===== config.mk =====
export PLATFORM = ihp-sg13g2
export DESIGN_NAME = screen_writer_flat
export DESIGN_NICKNAME = d
export VERILOG_FILES = /design/src/rtl/screen_writer_if.sv /design/src/rtl/screen_writer.sv /design/src/flat_wrapper.sv
export SDC_FILE = /design/constraint.sdc
export NUM_CORES = 1
export LEC_CHECK = 0
export BUFFER_PORTS_ARGS = -buffer_cell sg13g2_buf_2
export CAP_MARGIN = 20
export CORE_UTILIZATION = 45
export CTS_CLUSTER_DIAMETER = 60
export DETAILED_ROUTE_END_ITERATION = 7
export GPL_ROUTABILITY_DRIVEN = 1
export PLACE_DENSITY = 0.62
export SLEW_MARGIN = 20
export SYNTH_ARGS = -nofsm -noshare
export SYNTH_HDL_FRONTEND = slang
export SYNTH_SLANG_ARGS = --single-unit

===== constraint.sdc =====
create_clock -name clk -period 4.1 [get_ports clk]
set_clock_uncertainty 0.1 [all_clocks]
set_input_delay 0.615 -clock clk [delete_from_list [all_inputs] [get_ports clk]]
set_output_delay 0.615 -clock clk [all_outputs]
set_load 0.02 [all_outputs]

===== src/rtl/screen_writer_if.sv =====
// Screen writer bus bundle: command handshake from game logic, write port and
// second read port of the dual-port tile screen RAM, and status pulses.
//   master : game logic + RAM side (drives commands and rd_data)
//   slave  : screen_writer (accepts commands, drives RAM write/read addresses)
interface screen_writer_if #(
  parameter int ADDR_W = 11,
  parameter int CHAR_W = 3
);
  logic              cmd_valid;
  logic              cmd_ready;
  logic [1:0]        cmd_op;
  logic [5:0]        cmd_x;
  logic [4:0]        cmd_y;
  logic [CHAR_W-1:0] cmd_char;
  logic              wr_en;
  logic [ADDR_W-1:0] wr_addr;
  logic [CHAR_W-1:0] wr_data;
  logic [ADDR_W-1:0] rd_addr;
  logic [CHAR_W-1:0] rd_data;
  logic              busy;
  logic              done;
  logic              err;

  modport master (
    output cmd_valid, cmd_op, cmd_x, cmd_y, cmd_char, rd_data,
    input  cmd_ready, wr_en, wr_addr, wr_data, rd_addr, busy, done, err
  );

  modport slave (
    input  cmd_valid, cmd_op, cmd_x, cmd_y, cmd_char, rd_data,
    output cmd_ready, wr_en, wr_addr, wr_data, rd_addr, busy, done, err
  );
endinterface


===== src/rtl/screen_writer.sv =====
// Write-side agent for the 40x30 tile screen memory.
// Accepts PUT / CLEAR / SCROLL commands over a valid/ready handshake and drives
// the write port of the screen RAM; SCROLL also uses a second read port.
// Ports:
//   clk   : system clock
//   reset : synchronous active-high reset
//   bus   : screen_writer_if.slave (command handshake, RAM write/read port,
//           busy / done / err status)
//
// state   | meaning
// --------+--------------------------------------------------------------
// IDLE    | ready for a command; PUT writes land the cycle after accept
// CLEAR   | writing the latched fill code, addresses 1199 down to 0
// SCR_RD  | reading d-COLS for d = 1199..40; copy write follows 1 cycle later
// SCR_TOP | last copy write (addr 40), then fill for addresses 39 down to 0
module screen_writer #(
  parameter int COLS   = 40,
  parameter int ROWS   = 30,
  parameter int ADDR_W = 11,
  parameter int CHAR_W = 3
) (
  input  logic              clk,
  input  logic              reset,
  screen_writer_if.slave    bus
);

  typedef enum logic [1:0] {IDLE, CLEAR, SCR_RD, SCR_TOP} state_e;

  localparam logic [1:0] OP_PUT    = 2'b00;
  localparam logic [1:0] OP_CLEAR  = 2'b01;
  localparam logic [1:0] OP_SCROLL = 2'b10;

  localparam logic [ADDR_W-1:0] LAST_ADDR = ADDR_W'(COLS*ROWS - 1);
  localparam logic [ADDR_W-1:0] LAST_SRC  = ADDR_W'(COLS*ROWS - 1 - COLS);
  localparam logic [ADDR_W-1:0] COLS_A    = ADDR_W'(COLS);
  localparam logic [ADDR_W-1:0] ONE_A     = ADDR_W'(1);

  state_e            state_q, state_d;
  logic              wr_en_q, wr_en_d;
  logic [ADDR_W-1:0] wr_addr_q, wr_addr_d;
  logic [CHAR_W-1:0] wr_data_q, wr_data_d;
  logic [ADDR_W-1:0] rd_addr_q, rd_addr_d;
  logic              busy_q, busy_d;
  logic              done_q, done_d;
  logic              err_q, err_d;
  logic [CHAR_W-1:0] fill_q, fill_d;
  logic              copy_q, copy_d;

  logic              cmd_ready;
  logic              accept;
  logic              put_ok;
  logic [ADDR_W-1:0] put_addr;

  assign cmd_ready = (state_q == IDLE) && !reset;
  assign accept    = bus.cmd_valid && cmd_ready;
  assign put_ok    = (bus.cmd_x < 6'(COLS)) && (bus.cmd_y < 5'(ROWS));
  assign put_addr  = ADDR_W'(bus.cmd_y) * COLS_A + ADDR_W'(bus.cmd_x);

  always_comb begin
    state_d   = state_q;
    wr_en_d   = 1'b0;
    wr_addr_d = wr_addr_q;
    wr_data_d = wr_data_q;
    rd_addr_d = rd_addr_q;
    busy_d    = busy_q;
    done_d    = 1'b0;
    err_d     = 1'b0;
    fill_d    = fill_q;
    copy_d    = 1'b0;
    case (state_q)
      IDLE: begin
        if (accept) begin
          case (bus.cmd_op)
            OP_PUT: begin
              if (put_ok) begin
                wr_en_d   = 1'b1;
                wr_addr_d = put_addr;
                wr_data_d = bus.cmd_char;
              end else begin
                err_d = 1'b1;
              end
            end
            OP_CLEAR: begin
              state_d   = CLEAR;
              busy_d    = 1'b1;
              fill_d    = bus.cmd_char;
              wr_en_d   = 1'b1;
              wr_addr_d = LAST_ADDR;
              wr_data_d = bus.cmd_char;
            end
            OP_SCROLL: begin
              state_d   = SCR_RD;
              busy_d    = 1'b1;
              fill_d    = bus.cmd_char;
              rd_addr_d = LAST_SRC;
            end
            default: ;
          endcase
        end
      end
      SCR_RD: begin
        // schedule the copy of the word being read now; it arrives next cycle
        wr_en_d   = 1'b1;
        copy_d    = 1'b1;
        wr_addr_d = rd_addr_q + COLS_A;
        if (rd_addr_q == '0) state_d = SCR_TOP;
        else                 rd_addr_d = rd_addr_q - ONE_A;
      end
      CLEAR, SCR_TOP: begin
        // wr_addr_q is the address being written this cycle
        if (wr_addr_q == '0) begin
          state_d = IDLE;
          busy_d  = 1'b0;
        end else begin
          wr_en_d   = 1'b1;
          wr_addr_d = wr_addr_q - ONE_A;
          wr_data_d = fill_q;
          done_d    = (wr_addr_q == ONE_A);
        end
      end
      default: state_d = IDLE;
    endcase
  end

  always_ff @(posedge clk) begin
    if (reset) begin
      state_q   <= IDLE;
      wr_en_q   <= 1'b0;
      wr_addr_q <= '0;
      wr_data_q <= '0;
      rd_addr_q <= '0;
      busy_q    <= 1'b0;
      done_q    <= 1'b0;
      err_q     <= 1'b0;
      fill_q    <= '0;
      copy_q    <= 1'b0;
    end else begin
      state_q   <= state_d;
      wr_en_q   <= wr_en_d;
      wr_addr_q <= wr_addr_d;
      wr_data_q <= wr_data_d;
      rd_addr_q <= rd_addr_d;
      busy_q    <= busy_d;
      done_q    <= done_d;
      err_q     <= err_d;
      fill_q    <= fill_d;
      copy_q    <= copy_d;
    end
  end

  assign bus.cmd_ready = cmd_ready;
  assign bus.wr_en     = wr_en_q;
  assign bus.wr_addr   = wr_addr_q;
  // Copy writes forward the RAM read data straight through: the read port
  // already spends one register stage, which keeps writes exactly one cycle
  // behind their reads. Every other write uses the registered data.
  assign bus.wr_data   = copy_q ? bus.rd_data : wr_data_q;
  assign bus.rd_addr   = rd_addr_q;
  assign bus.busy      = busy_q;
  assign bus.done      = done_q;
  assign bus.err       = err_q;

endmodule


===== src/flat_wrapper.sv =====
// flat-port wrapper written by rule: the top's interface ports become plain ports
module screen_writer_flat 
#(
  parameter int COLS   = 40,
  parameter int ROWS   = 30,
  parameter int ADDR_W = 11,
  parameter int CHAR_W = 3
)
  (clk, reset, bus_cmd_valid, bus_cmd_op, bus_cmd_x, bus_cmd_y, bus_cmd_char, bus_rd_data, bus_cmd_ready, bus_wr_en, bus_wr_addr, bus_wr_data, bus_rd_addr, bus_busy, bus_done, bus_err);
  screen_writer_if #(.ADDR_W(ADDR_W), .CHAR_W(CHAR_W)) bus_i ();
  input  logic clk;
  input  logic reset;
  input wire logic [$bits(bus_i.cmd_valid)-1:0] bus_cmd_valid;
  input wire logic [$bits(bus_i.cmd_op)-1:0] bus_cmd_op;
  input wire logic [$bits(bus_i.cmd_x)-1:0] bus_cmd_x;
  input wire logic [$bits(bus_i.cmd_y)-1:0] bus_cmd_y;
  input wire logic [$bits(bus_i.cmd_char)-1:0] bus_cmd_char;
  input wire logic [$bits(bus_i.rd_data)-1:0] bus_rd_data;
  output wire logic [$bits(bus_i.cmd_ready)-1:0] bus_cmd_ready;
  output wire logic [$bits(bus_i.wr_en)-1:0] bus_wr_en;
  output wire logic [$bits(bus_i.wr_addr)-1:0] bus_wr_addr;
  output wire logic [$bits(bus_i.wr_data)-1:0] bus_wr_data;
  output wire logic [$bits(bus_i.rd_addr)-1:0] bus_rd_addr;
  output wire logic [$bits(bus_i.busy)-1:0] bus_busy;
  output wire logic [$bits(bus_i.done)-1:0] bus_done;
  output wire logic [$bits(bus_i.err)-1:0] bus_err;
  assign bus_i.cmd_valid = bus_cmd_valid;
  assign bus_i.cmd_op = bus_cmd_op;
  assign bus_i.cmd_x = bus_cmd_x;
  assign bus_i.cmd_y = bus_cmd_y;
  assign bus_i.cmd_char = bus_cmd_char;
  assign bus_i.rd_data = bus_rd_data;
  assign bus_cmd_ready = bus_i.cmd_ready;
  assign bus_wr_en = bus_i.wr_en;
  assign bus_wr_addr = bus_i.wr_addr;
  assign bus_wr_data = bus_i.wr_data;
  assign bus_rd_addr = bus_i.rd_addr;
  assign bus_busy = bus_i.busy;
  assign bus_done = bus_i.done;
  assign bus_err = bus_i.err;
  screen_writer #(.COLS(COLS), .ROWS(ROWS), .ADDR_W(ADDR_W), .CHAR_W(CHAR_W)) u_core (.clk(clk), .reset(reset), .bus(bus_i));
endmodule

Yosys cells after proc, flatten, opt, wreduce, memory -nomap -nowiden
Cells that the tools add are included.

storage, ports and cells
  register bits after elaboration = 35
  input bits = 22
  output and inout bits = 30
  word-level logic and storage cells = 88

cells by class
  $add $sub $neg = 4
  multipliers = 1
  order comparisons = 2
  eq/ne operators = 16
  muxes and demuxes = 31
  bitwise logic cells = 4
  reductions and logical operators = 20

operators with widths
  operator                                                                 number
  11-bit two-way mux                                                       6
  11-bit case mux with 2 select lines                                      2
  11-bit case mux with 3 select lines                                      1
  11-bit logical NOT                                                       2
  11-bit by 1-bit subtractor with 11-bit output, second input constant     2
  4-bit AND reduction                                                      4
  3-bit two-way mux                                                        4
  3-bit case mux with 2 select lines                                       2
  11-bit by 6-bit adder with 11-bit output                                 1
  11-bit by 6-bit adder with 11-bit output, second input constant          1
  11-bit by 1-bit == test with 1-bit output, second input constant         1
  5-bit by 3-bit multiplier with 8-bit output, second input constant       1
  1-bit two-way mux                                                        8
  2-bit inequality test, second input constant                             4
  2-bit == test, second input constant                                     3
  6-bit < comparator, second input constant                                1
  2-bit two-way mux                                                        3
  2-bit by 1-bit inequality test with 1-bit output, second input constant  3
  3-bit inequality test, second input constant                             2
  2-bit case mux with 3 select lines                                       1
  5-bit < comparator, second input constant                                1
  5-bit AND reduction                                                      1
  2-bit by 1-bit == test with 1-bit output, second input constant          2
  2-bit logical NOT                                                        2
  12 further kinds                                                         20

Depth between registers and ports, before layout
  depth after elaboration = 6
  mapped depth = 10
  depth with buffers taken out = 6

Worst setup path before layout
Ideal clock, no wire load.

  path kind = input-to-output
  start = input reset
  end = output bus_cmd_ready
  arrival = 1.062 ns
  required time = 3.385 ns
  setup slack = 2.323 ns
  stages on the path = 3
  buffers on the path = 2
  path through = buf_1 -> buf_1 -> nor2_1

between the ends
  word-level cells in the longest chain between the ends = 2

ends and longest elaborated chain
  item               line                 RTL
  from (decl)        flat_wrapper.sv:12   input logic reset;
  1-bit logical NOT  screen_writer.sv:54  assign cmd_ready = (state_q == IDLE) && !reset;
  1-bit logical AND  screen_writer.sv:54
  to (decl)          flat_wrapper.sv:19   output wire logic [$bits(bus_i.cmd_ready)-1:0] bus_cmd_ready;

No other way between the ends.

Worst setup path after layout
  start = register u_core.state_q[0]
  end = register u_core.wr_addr_q[8], in the netlist u_core.bus.wr_addr[8]

between the ends
  word-level cells in the longest chain between the ends = 5
  elaborated cells between the ends (all ways) = 13
  classes of those cells = 7 x eq/ne; 1 x mux; 5 x reduce/logical

ends and longest elaborated chain
  item                                                               line                                      RTL
  from (decl)                                                        screen_writer.sv:38                       state_e state_q, state_d;
  from (signal assigned)                                             screen_writer.sv:138                      state_q <= state_d;
  2-bit logical NOT                                                  screen_writer.sv:54, screen_writer.sv:70
  1-bit logical AND                                                  screen_writer.sv:54
  1-bit logical AND                                                  screen_writer.sv:55                       assign accept = bus.cmd_valid && cmd_ready;
  2-bit by 1-bit inequality test with 1-bit output (no source line)  n/a
  4-bit AND reduction (no source line)                               n/a
  to (signal assigned)                                               screen_writer.sv:140                      wr_addr_q <= wr_addr_d;
  to (decl)                                                          screen_writer.sv:40                       logic [ADDR_W-1:0] wr_addr_q, wr_addr_d;

Parallel ways exist; a longest one is shown, timed or not.
A chain may end at the register's enable or synchronous reset.

==> results.ini <==
[outcome]
outcome = finished clean

[clocking]
numCtsBuffers = 9
path_clk_slew_ps = 40
cts_tree = built
cts.repair_timing.setup_buffer_count = 0
clk_latency_ps = 230
root_buffer = buf_4
cts.sinks = 35
clk_path_buf_depth = 2
ctsResizeCount = 0
h-tree-depth = 3
cts-hold-fix-buffers = 0

[sta]
worst_pin_slew_ps = 297
grt_setup_unrepaired = false
drv_fanout = 0
whs_ps = 207
slew_headroom_pct = 88.2
hold_viol_final = 0
tns_ps = 0
maxSlewViolCount = 0
post-route-period-util_pct = 47.9
fmax_mhz = 509
period_needed_ps = 1960
setup_viol = 0

[routing]
wl_per_cell_um = 23.7
route.vias.total = 2695
drt-total-wl_mm = 10.8
drc = 0
viasPerCell = 5.94
drt-metal2-wl_mm = 5.98
metal4_length_um = 127
initialDrtViolationCount = 248
detail-route-antenna-nets = 0
drtPass1Iterations = 4
wl_metal3_mm = 4.64

[pwr]
power.total_uw = 953
ir_worst_vdd_mv = 1.37
power.density_nw_per_um2 = 168
p_leak_nw = 317

[grt]
grt_max_degree = 9
grt_pass1_vias = 2768
grt_pass1_wl_mm = 17.2
antenna_found_initial = 0
grt_usage_pct = 7.81
gr-total-overflow = 0

[floorplan]
die_w_um = 139
die_area_um2 = 19200
num_io_pins = 52
die_h_um = 139
initial_core_util_pct = 45.8
tapcell.inserted = 0
coreArea_um2 = 10500
rows = 27

[synth]
yosysWarnings = 1
syn_area_per_cell_um2 = 13.8
synth_area_um2 = 4820
synth_cells = 350
yosysSeqAreaShare_pct = 35.5
ys_types = 35
yosys_register_bits = 35

[cells_and_area]
finish.instance_area_um2 = 5670
final-seq-area_um2 = 1710
fin_nets = 473
drive_gt1_share_pct = 14.8
multi_input_area_um2 = 2790
diodes = 0
fin_cells = 454
synthToLayoutAreaGrowth_pct = 17.5
num-fill-cells = 674

[place]
gp_congestion = 0.505
dp_cells = 440
io_buffers = 51
dpl_cell_area_um2 = 5510
dp_hpwl_mm = 8.60

[hold_path]
hold_class = reg -> reg
hold_depth = 2
worstHoldStart = u_core.wr_data_q[0]

[setup_path]
startpoint = u_core.state_q[0]
worst-path-max-fanout = 8
cp.arrival_ps = 1940
crit_type = reg -> reg
reg2reg_depth = 9
cp.required_ps = 4080
ff2ff_setup_slack_ps = 2140
crit_path_end_kind = flip-flop
start_kind = flip-flop
reg2reg_from = u_core.state_q[0]

[run]
drv_cap = 0

==> cells in the mapped netlist <==
cell | instances | area, um2
buf_8 | 2 | 47.2
nor2_1 | 40 | 290
or2_1 | 6 | 54.4
nand3b_1 | 1 | 12.7
or4_1 | 2 | 29.0
a221oi_1 | 10 | 145
nor2b_2 | 1 | 12.7
nor3_2 | 1 | 16.3
and2_1 | 11 | 99.8
buf_1 | 13 | 94.3
nor3_1 | 19 | 172
and4_1 | 2 | 29.0
a21oi_1 | 30 | 272
mux2_1 | 11 | 200
nand4_1 | 4 | 43.5
buf_2 | 3 | 27.2
inv_1 | 18 | 98.0
a21oi_2 | 1 | 14.5
buf_4 | 3 | 43.5
nand2_1 | 19 | 138
nor4_1 | 4 | 43.5
and3_1 | 4 | 50.8
a21o_1 | 9 | 114
nor2_2 | 1 | 10.9
nand2b_1 | 8 | 72.6
nor2b_1 | 6 | 54.4
dfrbpq_1 | 35 | 1710
xor2_1 | 5 | 72.6
tiehi | 1 | 7.26
or3_1 | 2 | 25.4
nor4_2 | 3 | 65.3
xnor2_1 | 10 | 145
o21ai_1 | 45 | 408
a22oi_1 | 10 | 108
nand3_1 | 10 | 90.7
==> stage by stage <==
| step | worst slack, ps | util [%] |
|---|---|---|
| 2_1_floorplan | 2320 | - |
| 3_3_place_gp | 2150 | 52.3 |
| 3_5_place_dp | 2090 | 52.3 |
| 4_1_cts | 2160 | 53.8 |
| 5_1_grt | 1990 | 53.8 |
| 6_report | 2140 | 53.8 |
==> power by group <==
| part | internal (mW) | switching (mW) | total (mW) |
|---|---|---|---|
| combinational | 0.100 | 0.153 | 0.253 |
| clock | 0.0840 | 0.0846 | 0.169 |
| sequential | 0.505 | 0.0261 | 0.531 |
| total | 0.689 | 0.263 | 0.953 |
==> routing by layer <==
metal   vias to the layer above  share of wire (%)  GRT usage [%]
Metal2                     1218                 56           20.8
Metal1                     1436                  -              -
Metal5                        -                  0              0
Metal3                       41                 43           11.6
Metal4                        0                1.2              0
==> critical path: stages (launching register included) <==
cell and delay (ps):
dfrbpq_1 230, buf_1 190, buf_1 200, and3_1 160, nor2b_2 130, buf_1 170
or2_1 190, buf_1 210, a221oi_1 80, a221oi_1 150
==> logic make-up after synthesis <==
logic type             after synthesis  synth area share (%)
other                                1                 0.150
multiplexers                        11                  4.14
AO/OA/AOI/OAI                      105                  22.0
AND/OR/NAND/NOR                    144                  27.2
flip-flops                          35                  35.5
XOR/XNOR                            15                  4.51
buffers and inverters               39                  6.43
==> cell usage in the layout (no fill, tap or decap), types with 11 or more instances in the layout <==
cell	n
a21oi_1	30
and2_1	11
buf_1	26
buf_2	51
dfrbpq_1	35
inv_1	23
mux2_1	11
nand2_1	19
nor2_1	40
nor3_1	19
o21ai_1	45
tiehi	35
==> sequential cells by signal, summed over array words and instances, names as in the netlist <==
name and cells:
u_core.bus.rd_addr 11, u_core.bus.wr_en 1, u_core.state_q 2, u_core.copy_q 1
u_core.bus.busy 1, u_core.bus.done 1, u_core.bus.wr_addr 11, u_core.bus.err 1
u_core.fill_q 3, u_core.wr_data_q 3
==> final timing paths <==
check,end
worst max-delay path,u_core.bus.wr_addr[8]
worst min-delay path,u_core.wr_data_q[0]
worst max register to register,u_core.bus.wr_addr[8]
worst min register to register,u_core.wr_data_q[0]
==> layout make-up <==
class                           count  area share, %
Multi-Input combinational cell    275           49.3
Sequential cell                    35           30.2
Inverter                           18           1.73
Timing Repair Buffer               77           11.5
Clock inverter                      5          0.480
Tie cell                           35           4.48
Clock buffer                        9           2.30
Note: power is estimated with default switching activity, not from simulation.
